## src/rtl/led_pkg.sv

```systemverilog
// Shared types and constants for the LED scan stages.
package led_pkg;

  localparam logic [2:0] EN_ON  = 3'b100;
  localparam logic [2:0] EN_OFF = 3'b000;

  typedef logic [2:0] pos_t;

  typedef enum logic {
    DIR_UP,
    DIR_DOWN
  } scan_dir_e;

endpackage

```

## src/rtl/led_scan_seq_tick_prescaler.sv

```systemverilog
// Free-running prescaler: tick is high on the cycle the count sits at TICK_DIV-1 with run=1.
module tick_prescaler #(
  parameter int unsigned TICK_DIV = 4
) (
  input  logic clk,
  input  logic rst,
  input  logic run,
  output logic tick
);

  localparam int unsigned CNT_W = (TICK_DIV > 1) ? $clog2(TICK_DIV) : 1;
  localparam logic [CNT_W-1:0] LAST = CNT_W'(TICK_DIV - 1);

  logic [CNT_W-1:0] div_cnt_q, div_cnt_d;

  always_comb begin
    div_cnt_d = div_cnt_q;
    tick      = 1'b0;
    if (run) begin
      if (div_cnt_q == LAST) begin
        div_cnt_d = '0;
        tick      = 1'b1;
      end else begin
        div_cnt_d = div_cnt_q + 1'b1;
      end
    end
  end

  always_ff @(posedge clk or negedge rst) begin
    if (!rst) div_cnt_q <= '0;
    else      div_cnt_q <= div_cnt_d;
  end

endmodule

```

## src/rtl/led_scan_seq.sv

```systemverilog
// LED scan sequencer driving the 3-to-8 decoder select/enable codes.
// Bounce mode is built only when LED_SCAN_SEQ_BOUNCE_EN is defined.
module led_scan_seq
  import led_pkg::*;
#(
  parameter int unsigned TICK_DIV = 4
) (
  input  logic       clk,
  input  logic       rst,
  input  logic       run,
  input  logic       dir,
  input  logic       mode,
  input  logic       blank,
  output logic [2:0] switch,
  output logic [2:0] enable,
  output logic       step,
  output logic       wrap
);

  logic tick;

  tick_prescaler #(
    .TICK_DIV(TICK_DIV)
  ) u_prescaler (
    .clk (clk),
    .rst (rst),
    .run (run),
    .tick(tick)
  );

  pos_t       pos_q, pos_d;
  logic [2:0] enable_q, enable_d;
  logic       step_q, step_d;
  logic       wrap_q, wrap_d;

`ifdef LED_SCAN_SEQ_BOUNCE_EN
  scan_dir_e state_q, state_d;
`else
  logic unused_mode;
  assign unused_mode = mode;
`endif

  always_comb begin
    pos_d    = pos_q;
    step_d   = 1'b0;
    wrap_d   = 1'b0;
    enable_d = blank ? EN_OFF : EN_ON;
`ifdef LED_SCAN_SEQ_BOUNCE_EN
    state_d  = state_q;
    // In wrap mode the FSM shadows dir so a later switch to bounce keeps heading the same way.
    if (run && !mode) state_d = dir ? DIR_DOWN : DIR_UP;
`endif
    if (tick) begin
      step_d = 1'b1;
`ifdef LED_SCAN_SEQ_BOUNCE_EN
      if (mode) begin
        unique case (state_q)
          DIR_UP: begin
            if (pos_q == 3'd7) begin
              pos_d   = 3'd6;
              state_d = DIR_DOWN;
              wrap_d  = 1'b1;
            end else begin
              pos_d = pos_q + 3'd1;
            end
          end
          DIR_DOWN: begin
            if (pos_q == 3'd0) begin
              pos_d   = 3'd1;
              state_d = DIR_UP;
              wrap_d  = 1'b1;
            end else begin
              pos_d = pos_q - 3'd1;
            end
          end
          default: ;
        endcase
      end else
`endif
      if (dir) begin
        pos_d  = pos_q - 3'd1;
        wrap_d = (pos_q == 3'd0);
      end else begin
        pos_d  = pos_q + 3'd1;
        wrap_d = (pos_q == 3'd7);
      end
    end
  end

  always_ff @(posedge clk or negedge rst) begin
    if (!rst) begin
      pos_q    <= '0;
      enable_q <= EN_OFF;
      step_q   <= 1'b0;
      wrap_q   <= 1'b0;
    end else begin
      pos_q    <= pos_d;
      enable_q <= enable_d;
      step_q   <= step_d;
      wrap_q   <= wrap_d;
    end
  end

`ifdef LED_SCAN_SEQ_BOUNCE_EN
  always_ff @(posedge clk or negedge rst) begin
    if (!rst) state_q <= DIR_UP;
    else      state_q <= state_d;
  end
`endif

  assign switch = pos_q;
  assign enable = enable_q;
  assign step   = step_q;
  assign wrap   = wrap_q;

endmodule
```

## config.mk

```make
export PLATFORM = asap7
export DESIGN_NAME = led_scan_seq
export DESIGN_NICKNAME = d
export VERILOG_FILES = /design/src/rtl/led_pkg.sv /design/src/rtl/led_scan_seq_tick_prescaler.sv /design/src/rtl/led_scan_seq.sv
export SDC_FILE = /design/constraint.sdc
export NUM_CORES = 1
export LEC_CHECK = 0
export ABC_AREA = 1
export BUFFER_PORTS_ARGS = -buffer_cell BUFx4_ASAP7_75t_R
export CAP_MARGIN = 10
export CORE_AREA = 1 1 5.1 5.3
export CORNER = WC
export CTS_CLUSTER_DIAMETER = 5
export DETAILED_ROUTE_END_ITERATION = 8
export DIE_AREA = 0 0 6.1 6.3
export GPL_TIMING_DRIVEN = 1
export SYNTH_ARGS = -nofsm -noshare
export SYNTH_HDL_FRONTEND = slang
export SYNTH_SLANG_ARGS = --single-unit
```

## constraint.sdc

```tcl
# times in ps, capacitances in fF
create_clock -name clk -period 370 [get_ports clk]
set_input_delay 55.5 -clock clk [delete_from_list [all_inputs] [get_ports clk]]
set_output_delay 55.5 -clock clk [all_outputs]
set_load 1 [all_outputs]
```

==> results of run 1 <==
-- sequential cells by signal (all words and copies together), names as in the netlist --
signal,cells
enable,1
wrap,1
step,1
switch,3
u_prescaler.div_cnt_q,2
-- layout make-up --
class / instances / area share, %
timing repair buffer: 11 / 13.4
sequential: 8 / 37.1
tap: 30 / 10.7
clock buffer: 3 / 2.68
multi-input combinational: 16 / 25.7
tie: 10 / 5.36
inverter: 8 / 5.00
-- power groups by stage --
stage               combinational [mW]  clock [mW]  sequential [mW]
floorplan                       0.0262           0           0.0390
global placement                0.0370           0           0.0401
detailed placement              0.0373           0           0.0400
CTS                             0.0376      0.0131           0.0397
global route                    0.0393      0.0140           0.0401
finish                          0.0372      0.0130           0.0394
-- stage by stage --
stage / power (mW) / setup slack, ps / std cells / hold slack, ps / instance area (um^2)
final: 0.0896 / 61.7 / 86 / 12.5 / 8.16
after global routing: 0.0934 / 54.5 / 86 / 9.07 / 8.16
after CTS: 0.0904 / 60.1 / 86 / 12.4 / 8.16
after detailed placement: 0.0774 / 103 / 82 / 61.2 / 7.87
after global placement: 0.0771 / 102 / 82 / 60.9 / 7.87
after floorplan: 0.0652 / 110 / 44 / 27.3 / 6.12
-- worst reg2reg max path, stage delays in order, from the launching register on --
cell         delay [ps]
DFFASRHQNx1         119
XNOR2x2              56
NAND2x1              15
XOR2x2               50
-- cell usage in the layout (no fill, tap or decap), drive strengths merged --
cell	n
AND2	2
BUF	14
DFFASRHQN	8
INV	8
NAND2	2
NOR2	2
NOR3	2
OA21	2
OAI21	1
TIEHI	8
TIELO	2
XNOR2	2
XOR2	3
-- per-layer routing --
layer,share of wire [%],track usage [%],vias up
M1,-,-,130
M2,38,6.14,171
M3,38,3.74,23
M4,11,2.52,10
M5,11,3.37,0
M6,0,0,0
M7,0,0,-
-- worst paths after layout --
check | slack [ps] | cells past startpoint | end | startpoint
worst max-delay path | 62 | 2 | switch[0] | switch[0]$_DFFE_PN0P_
worst max register to register | 99 | 3 | switch[1]$_DFFE_PN0P_ | switch[0]$_DFFE_PN0P_
worst min register to register | 116 | 1 | switch[2]$_DFFE_PN0P_ | switch[2]$_DFFE_PN0P_
max in group asynchronous | 331 | 2 | switch[1]$_DFFE_PN0P_ | rst
worst min-delay path | 13 | 2 | enable[2]$_DFF_PN0_ | blank
min in group asynchronous | 22 | 2 | enable[2]$_DFF_PN0_ | rst
-- repair_timing --
action / 4_1_cts / 5_1_grt
hold endpoints to repair: 4 / 0
setup buffers: 0 / 0
hold buffers: 1 / 0
-- kinds of logic (layout without fill, tap and decap cells) --
group | after synthesis | in the layout | synth area share (%)
buf+inv | 10 | 22 | 9.60
flops | 8 | 8 | 52.5
simple gates | 8 | 8 | 16.9
xor+xnor | 5 | 5 | 13.9
compound gates | 3 | 3 | 5.56
other cells | 2 | 10 | 1.52
==> metrics.cfg, run 1 <==
[clocking]
path_clk_slew_ps = 25
clock_path_buffers = 2
cts_tree = done
htree_levels = 1
clock_sinks = 8
cts_buffers = 3
cts_resized = 0
clock_latency_ps = 55
clockRootBuffer = BUFx2

[cells_and_area]
postLayoutCoreUtil_pct = 49.8
seq_area_um2 = 3.03
layout-drive-gt1-share_pct = 46.4
multiInputGateArea_um2 = 2.10
area.growth.synth_to_final_pct = 41.4
nets = 64
antennaDiodeCount = 0
fillCellCount = 90

[hold_path]
worst_hold_path_type = in -> reg

[synth]
synthArstFlopShare_pct = 100
synthesis.area_um2 = 5.77
yosysMostFrequentCell = DFFASRHQNx1
syn_area_per_cell_um2 = 0.160
synthTopCellsByArea = DFFASRHQNx1 (53%), XOR2x2 (8.3%), XNOR2x2 (5.6%)
ys_seq_area_share_pct = 52.5
synth_commonest_cells = DFFASRHQNx1 (8), INVx1 (6), XOR2x2 (3)
synth_cells = 36
synthFlopType = DFFASRHQNx1
synth_cell_types = 16
yosysTopAreaCell = DFFASRHQNx1
synth_top_area_share_pct = 52.5
synth_seq_cells = 8
synth_warnings = 1

[placed_design]
post-dp-hpwl_um = 64.2
io_buffers = 10
place_congestion = 0.476

[sta]
tightestPinTransition_ps = 80.9
timing.fmax_mhz = 3240
final-setup-viol-count = 0
min_period_over_period_pct = 83.3
slew_violations = 0
period_needed_ps = 308
maxSlewHeadroom_pct = 74.7
fin_setup_tns_ps = 0
hold_viol_final = 0
clock_skew_ps = 4.10
grt_setup_unrepaired = false

[floorplanning]
rows = 15
io_pins = 14
core_um2 = 16.4
die_x_um = 6.10
dieArea_um2 = 38.4
fp.dieH_um = 6.30
initial_core_util_pct = 35.2

[worst_setup_path]
cp_data_required_time_ps = 315
startpoint_type = flip-flop
cp_max_fo = 4
critical-path-top-delay-family = flip-flops
arrival_ps = 253
critPathSlowestCell = DFFASRHQNx1
max_stage_delay_ps = 119
crit_buf_inv = 2
cp-end-kind = primary output
crit_type = reg -> out
crit_path_cell_trace = INVx1 -> BUFx4

[route]
wl_m3_um = 30
drtAntennaViolNets = 0
wl_um = 80
viasPerCell = 3.88
vias = 334
m4_length_um = 9
drc_errors = 0
dr.pass1.iters = 1
drt-initial-drc-count = 0
wire_per_inst_um = 0.930
wl_m2_um = 30

[grt]
first_global_vias = 333
grt_max_degree = 9
grt_first_pass_wirelength_um = 133
grt_usage_pct = 3.05
gr-total-overflow = 0

[power_and_ir_drop]
power_density_nw_per_um2 = 11000
p_seq_share_pct = 44.0
power.share.clock_pct = 14.5
p_sw_share_pct = 32.5
static-leakage-power_nw = 71.6
cell_internal_pwr_mw = 0.0604
combinationalPowerShare_pct = 41.5
switchingPower_mw = 0.0291
vdd_drop_max_v = 0.00217

[outcome]
status = complete, no violations

[flow_run]
max_cap_viol_count = 0

(Power assumes the default switching activity.)
==> run 2: changes to the inputs <==
--- a/config.mk
+++ b/config.mk
@@ -5,7 +5,7 @@
 export SDC_FILE = /design/constraint.sdc
 export NUM_CORES = 1
 export LEC_CHECK = 0
-export ABC_AREA = 1
+export ABC_AREA = 0
 export BUFFER_PORTS_ARGS = -buffer_cell BUFx4_ASAP7_75t_R
 export CAP_MARGIN = 10
 export CORE_AREA = 1 1 5.1 5.3
==> constraint.sdc (replaced) <==
# times in ps, capacitances in fF
create_clock -name clk -period 305 [get_ports clk]
set_input_delay 45.75 -clock clk [delete_from_list [all_inputs] [get_ports clk]]
set_output_delay 45.75 -clock clk [all_outputs]
set_load 1 [all_outputs]
==> metrics.cfg, run 2 <==
[synth]
synth_cell_types = 18  ; was 16
synth_top_area_share_pct = 54.7  ; was 52.5%
syn_area_per_cell_um2 = 0.146  ; was 0.160 um^2
synth_warnings = 1  ; unchanged
yosysMostFrequentCell = INVx1  ; was DFFASRHQNx1
synthFlopType = DFFASRHQNx1  ; unchanged
ys_seq_area_share_pct = 54.7  ; was 52.5%
synth_commonest_cells = INVx1 (10), DFFASRHQNx1 (8), XNOR2x2 (3), BUFx2 (2), NOR2x1 (2)  ; was DFFASRHQNx1 (8), INVx1 (6), XOR2x2 (3)
synthTopCellsByArea = DFFASRHQNx1 (55%), XNOR2x2 (8.7%), INVx1 (7.9%)  ; was DFFASRHQNx1 (53%), XOR2x2 (8.3%), XNOR2x2 (5.6%)
synthesis.area_um2 = 5.54  ; was 5.77 um^2
synth_cells = 38  ; was 36
yosysTopAreaCell = DFFASRHQNx1  ; unchanged
synth_seq_cells = 8  ; unchanged
synthArstFlopShare_pct = 100  ; unchanged

[worst_setup_path]
crit_path_cell_trace = INVx1 -> BUFx4  ; unchanged
critPathSlowestCell = DFFASRHQNx1  ; unchanged
crit_type = reg -> out  ; unchanged
arrival_ps = 236  ; was 253 ps
cp_max_fo = 6  ; was 4
rr_worst_depth = 4  ; was 3
cp_data_required_time_ps = 259  ; was 315 ps
timing.rr.start = switch[0]$_DFFE_PN0P_  ; unchanged
startpoint_type = flip-flop  ; unchanged
worstReg2RegEnd = switch[1]$_DFFE_PN0P_  ; unchanged
max_stage_delay_ps = 119  ; about the same
cp-end-kind = primary output  ; unchanged
r2r_slack_ps = 24  ; was 99 ps

[route]
vias = 333  ; was 334
wl_m3_um = 31  ; was 30 um
m4_length_um = 12  ; was 9 um
drt-initial-drc-count = 2  ; was 0
wire_per_inst_um = 0.888  ; was 0.930 um
dr.pass1.iters = 2  ; was 1
drc_errors = 0  ; unchanged
drtAntennaViolNets = 0  ; unchanged
wl_um = 79  ; was 80 um
viasPerCell = 3.74  ; was 3.88
wl_m2_um = 29  ; was 30 um

[power_and_ir_drop]
static-leakage-power_nw = 69.5  ; was 71.6 nW
switchingPower_mw = 0.0335  ; was 0.0291 mW
combinationalPowerShare_pct = 44.3  ; was 41.5%
power.share.clock_pct = 14.6  ; was 14.5%
vdd_drop_max_v = 0.00288  ; was 0.00217 V
power_density_nw_per_um2 = 13400  ; was 11000 nW/um^2
cell_internal_pwr_mw = 0.0737  ; was 0.0604 mW
p_seq_share_pct = 41.1  ; was 44.0%
p_sw_share_pct = 31.2  ; was 32.5%
report.power.total_mw = 0.107  ; was 0.0896 mW

[floorplanning]
fp.dieH_um = 6.30  ; unchanged
core_um2 = 16.4  ; unchanged
io_pins = 14  ; unchanged
die_x_um = 6.10  ; unchanged
rows = 15  ; unchanged
dieArea_um2 = 38.4  ; unchanged
initial_core_util_pct = 33.8  ; was 35.2%

[cells_and_area]
antennaDiodeCount = 0  ; unchanged
largest_reg_flops = 3  ; unchanged
final_cell_mix = INVx1 (10), BUFx4 (10), DFFASRHQNx1 (8), TIEHIx1 (8), BUFx2 (4)  ; was BUFx4 (10), DFFASRHQNx1 (8), TIEHIx1 (8)
nets = 67  ; was 64
area.growth.synth_to_final_pct = 44.7  ; was 41.4%
layout-drive-gt1-share_pct = 37.3  ; was 46.4%

[placed_design]
io_buffers = 10  ; unchanged
post-dp-hpwl_um = 60  ; was 64.2 um
place_congestion = 0.465  ; was 0.476

[clocking]
cts_buffers = 3  ; unchanged
clockRootBuffer = BUFx2  ; unchanged
path_clk_slew_ps = 22  ; was 25 ps
clock_latency_ps = 55  ; about the same
htree_levels = 1  ; unchanged
clock_path_buffers = 2  ; unchanged
clock_sinks = 8  ; unchanged
cts_tree = done  ; unchanged

[sta]
final-setup-viol-count = 0  ; unchanged
fin_setup_tns_ps = 0  ; unchanged
tightestPinTransition_ps = 81.7  ; was 80.9 ps
clock_skew_ps = 3.53  ; was 4.10 ps
timing.fmax_mhz = 3550
period_needed_ps = 281
min_period_over_period_pct = 92.3
slew_violations = 0  ; unchanged
grt_setup_unrepaired = false  ; unchanged
maxSlewHeadroom_pct = 74.5  ; was 74.7%
hold_viol_final = 0  ; unchanged

[outcome]
status = complete, no violations  ; unchanged

[flow_run]
max_cap_viol_count = 0  ; unchanged

[grt]
grt_max_degree = 9  ; unchanged
grt_first_pass_wirelength_um = 142  ; was 133 um
grt_usage_pct = 3.26  ; was 3.05%
gr-total-overflow = 0  ; unchanged
first_global_vias = 335  ; was 333

[hold_path]
min_from = blank  ; unchanged
hold_end = enable[2]$_DFF_PN0_  ; unchanged
worst_hold_path_type = in -> reg  ; unchanged
min_path_cells = 2  ; unchanged

[run 2: cell count changes after synthesis, sizes merged, moves of 2 or more]
cell / delta
AND2: -2
XNOR2: +2
NAND2: -2
INV: +3
XOR2: -2
OR3: +2
NOR3: -2
[run 2: what timing repair did]
action	CTS	global route
endpoints found under the setup margin	0	1
endpoints found under the hold margin	8	0
setup buffers	0	1
resized for setup	0	0
hold buffers	1	0
[run 2: area by class of cell]
type                       count  area, um^2
fill                          92        8.38
sequential                     8        3.03
multi-input combinational     15        1.78
timing repair buffer          12        1.18
tap                           30       0.875
inverter                      11       0.496
tie                           10       0.437
clock buffer                   3       0.219
[run 2: layer usage]
metal | global-route usage (%) | share of wire, %
M2 | 6.39 | 37
M3 | 4.80 | 39
M4 | 2.64 | 15
M5 | 2.83 | 6.3
M6 | 0 | 0
M7 | 0 | 0
[run 2: critical path: cells and delay by family, from the launching register on]
kind,cells,cell delay [ps]
buffers and inverters,2,62
DFF,1,119
[run 2: kinds of logic after synthesis]
kind of cell | count (synthesis) | synth area share (%)
AO/OA/AOI/OAI | 3 | 5.53
XOR/XNOR | 5 | 14.7
buffers and inverters | 13 | 11.6
flip-flops | 8 | 54.7
other | 2 | 1.58
AND/OR/NAND/NOR | 7 | 11.8
[run 2: through the flow]
step                      cells  cell area [um^2]  util, %  hold slack [ps]  worst slack (ps)
after floorplan              46              5.89        -             17.5              39.6
after detailed placement     84              7.64     46.6             51.0              31.4
after global placement       84              7.64     46.6             50.9              32.6
final                        89              8.02     48.9             4.52              23.6
after CTS                    88              7.93     48.4             4.19              2.32
after global routing         89              8.02     48.9             1.33              12.9
[run 2: how the worst max path moves through the flow]
stage	startpoint	cells past startpoint	to
global route	switch[1]$_DFFE_PN0P_	2	switch[1]
floorplan	u_prescaler.div_cnt_q[0]$_DFFE_PN0P_	3	switch[2]$_DFFE_PN0P_
finish	switch[1]$_DFFE_PN0P_	2	switch[1]
detailed placement	u_prescaler.div_cnt_q[0]$_DFFE_PN0P_	3	switch[2]$_DFFE_PN0P_
global placement	u_prescaler.div_cnt_q[0]$_DFFE_PN0P_	3	switch[2]$_DFFE_PN0P_
CTS	switch[0]$_DFFE_PN0P_	2	switch[0]
[run 2: power by group through the flow]
stage          logic, mW  registers [mW]  clock network, mW
5_1_grt           0.0504          0.0449             0.0171
3_3_place_gp      0.0433          0.0463                  0
2_1_floorplan     0.0304          0.0449                  0
4_1_cts           0.0440          0.0459             0.0159
6_report          0.0476          0.0441             0.0156
3_5_place_dp      0.0435          0.0464                  0
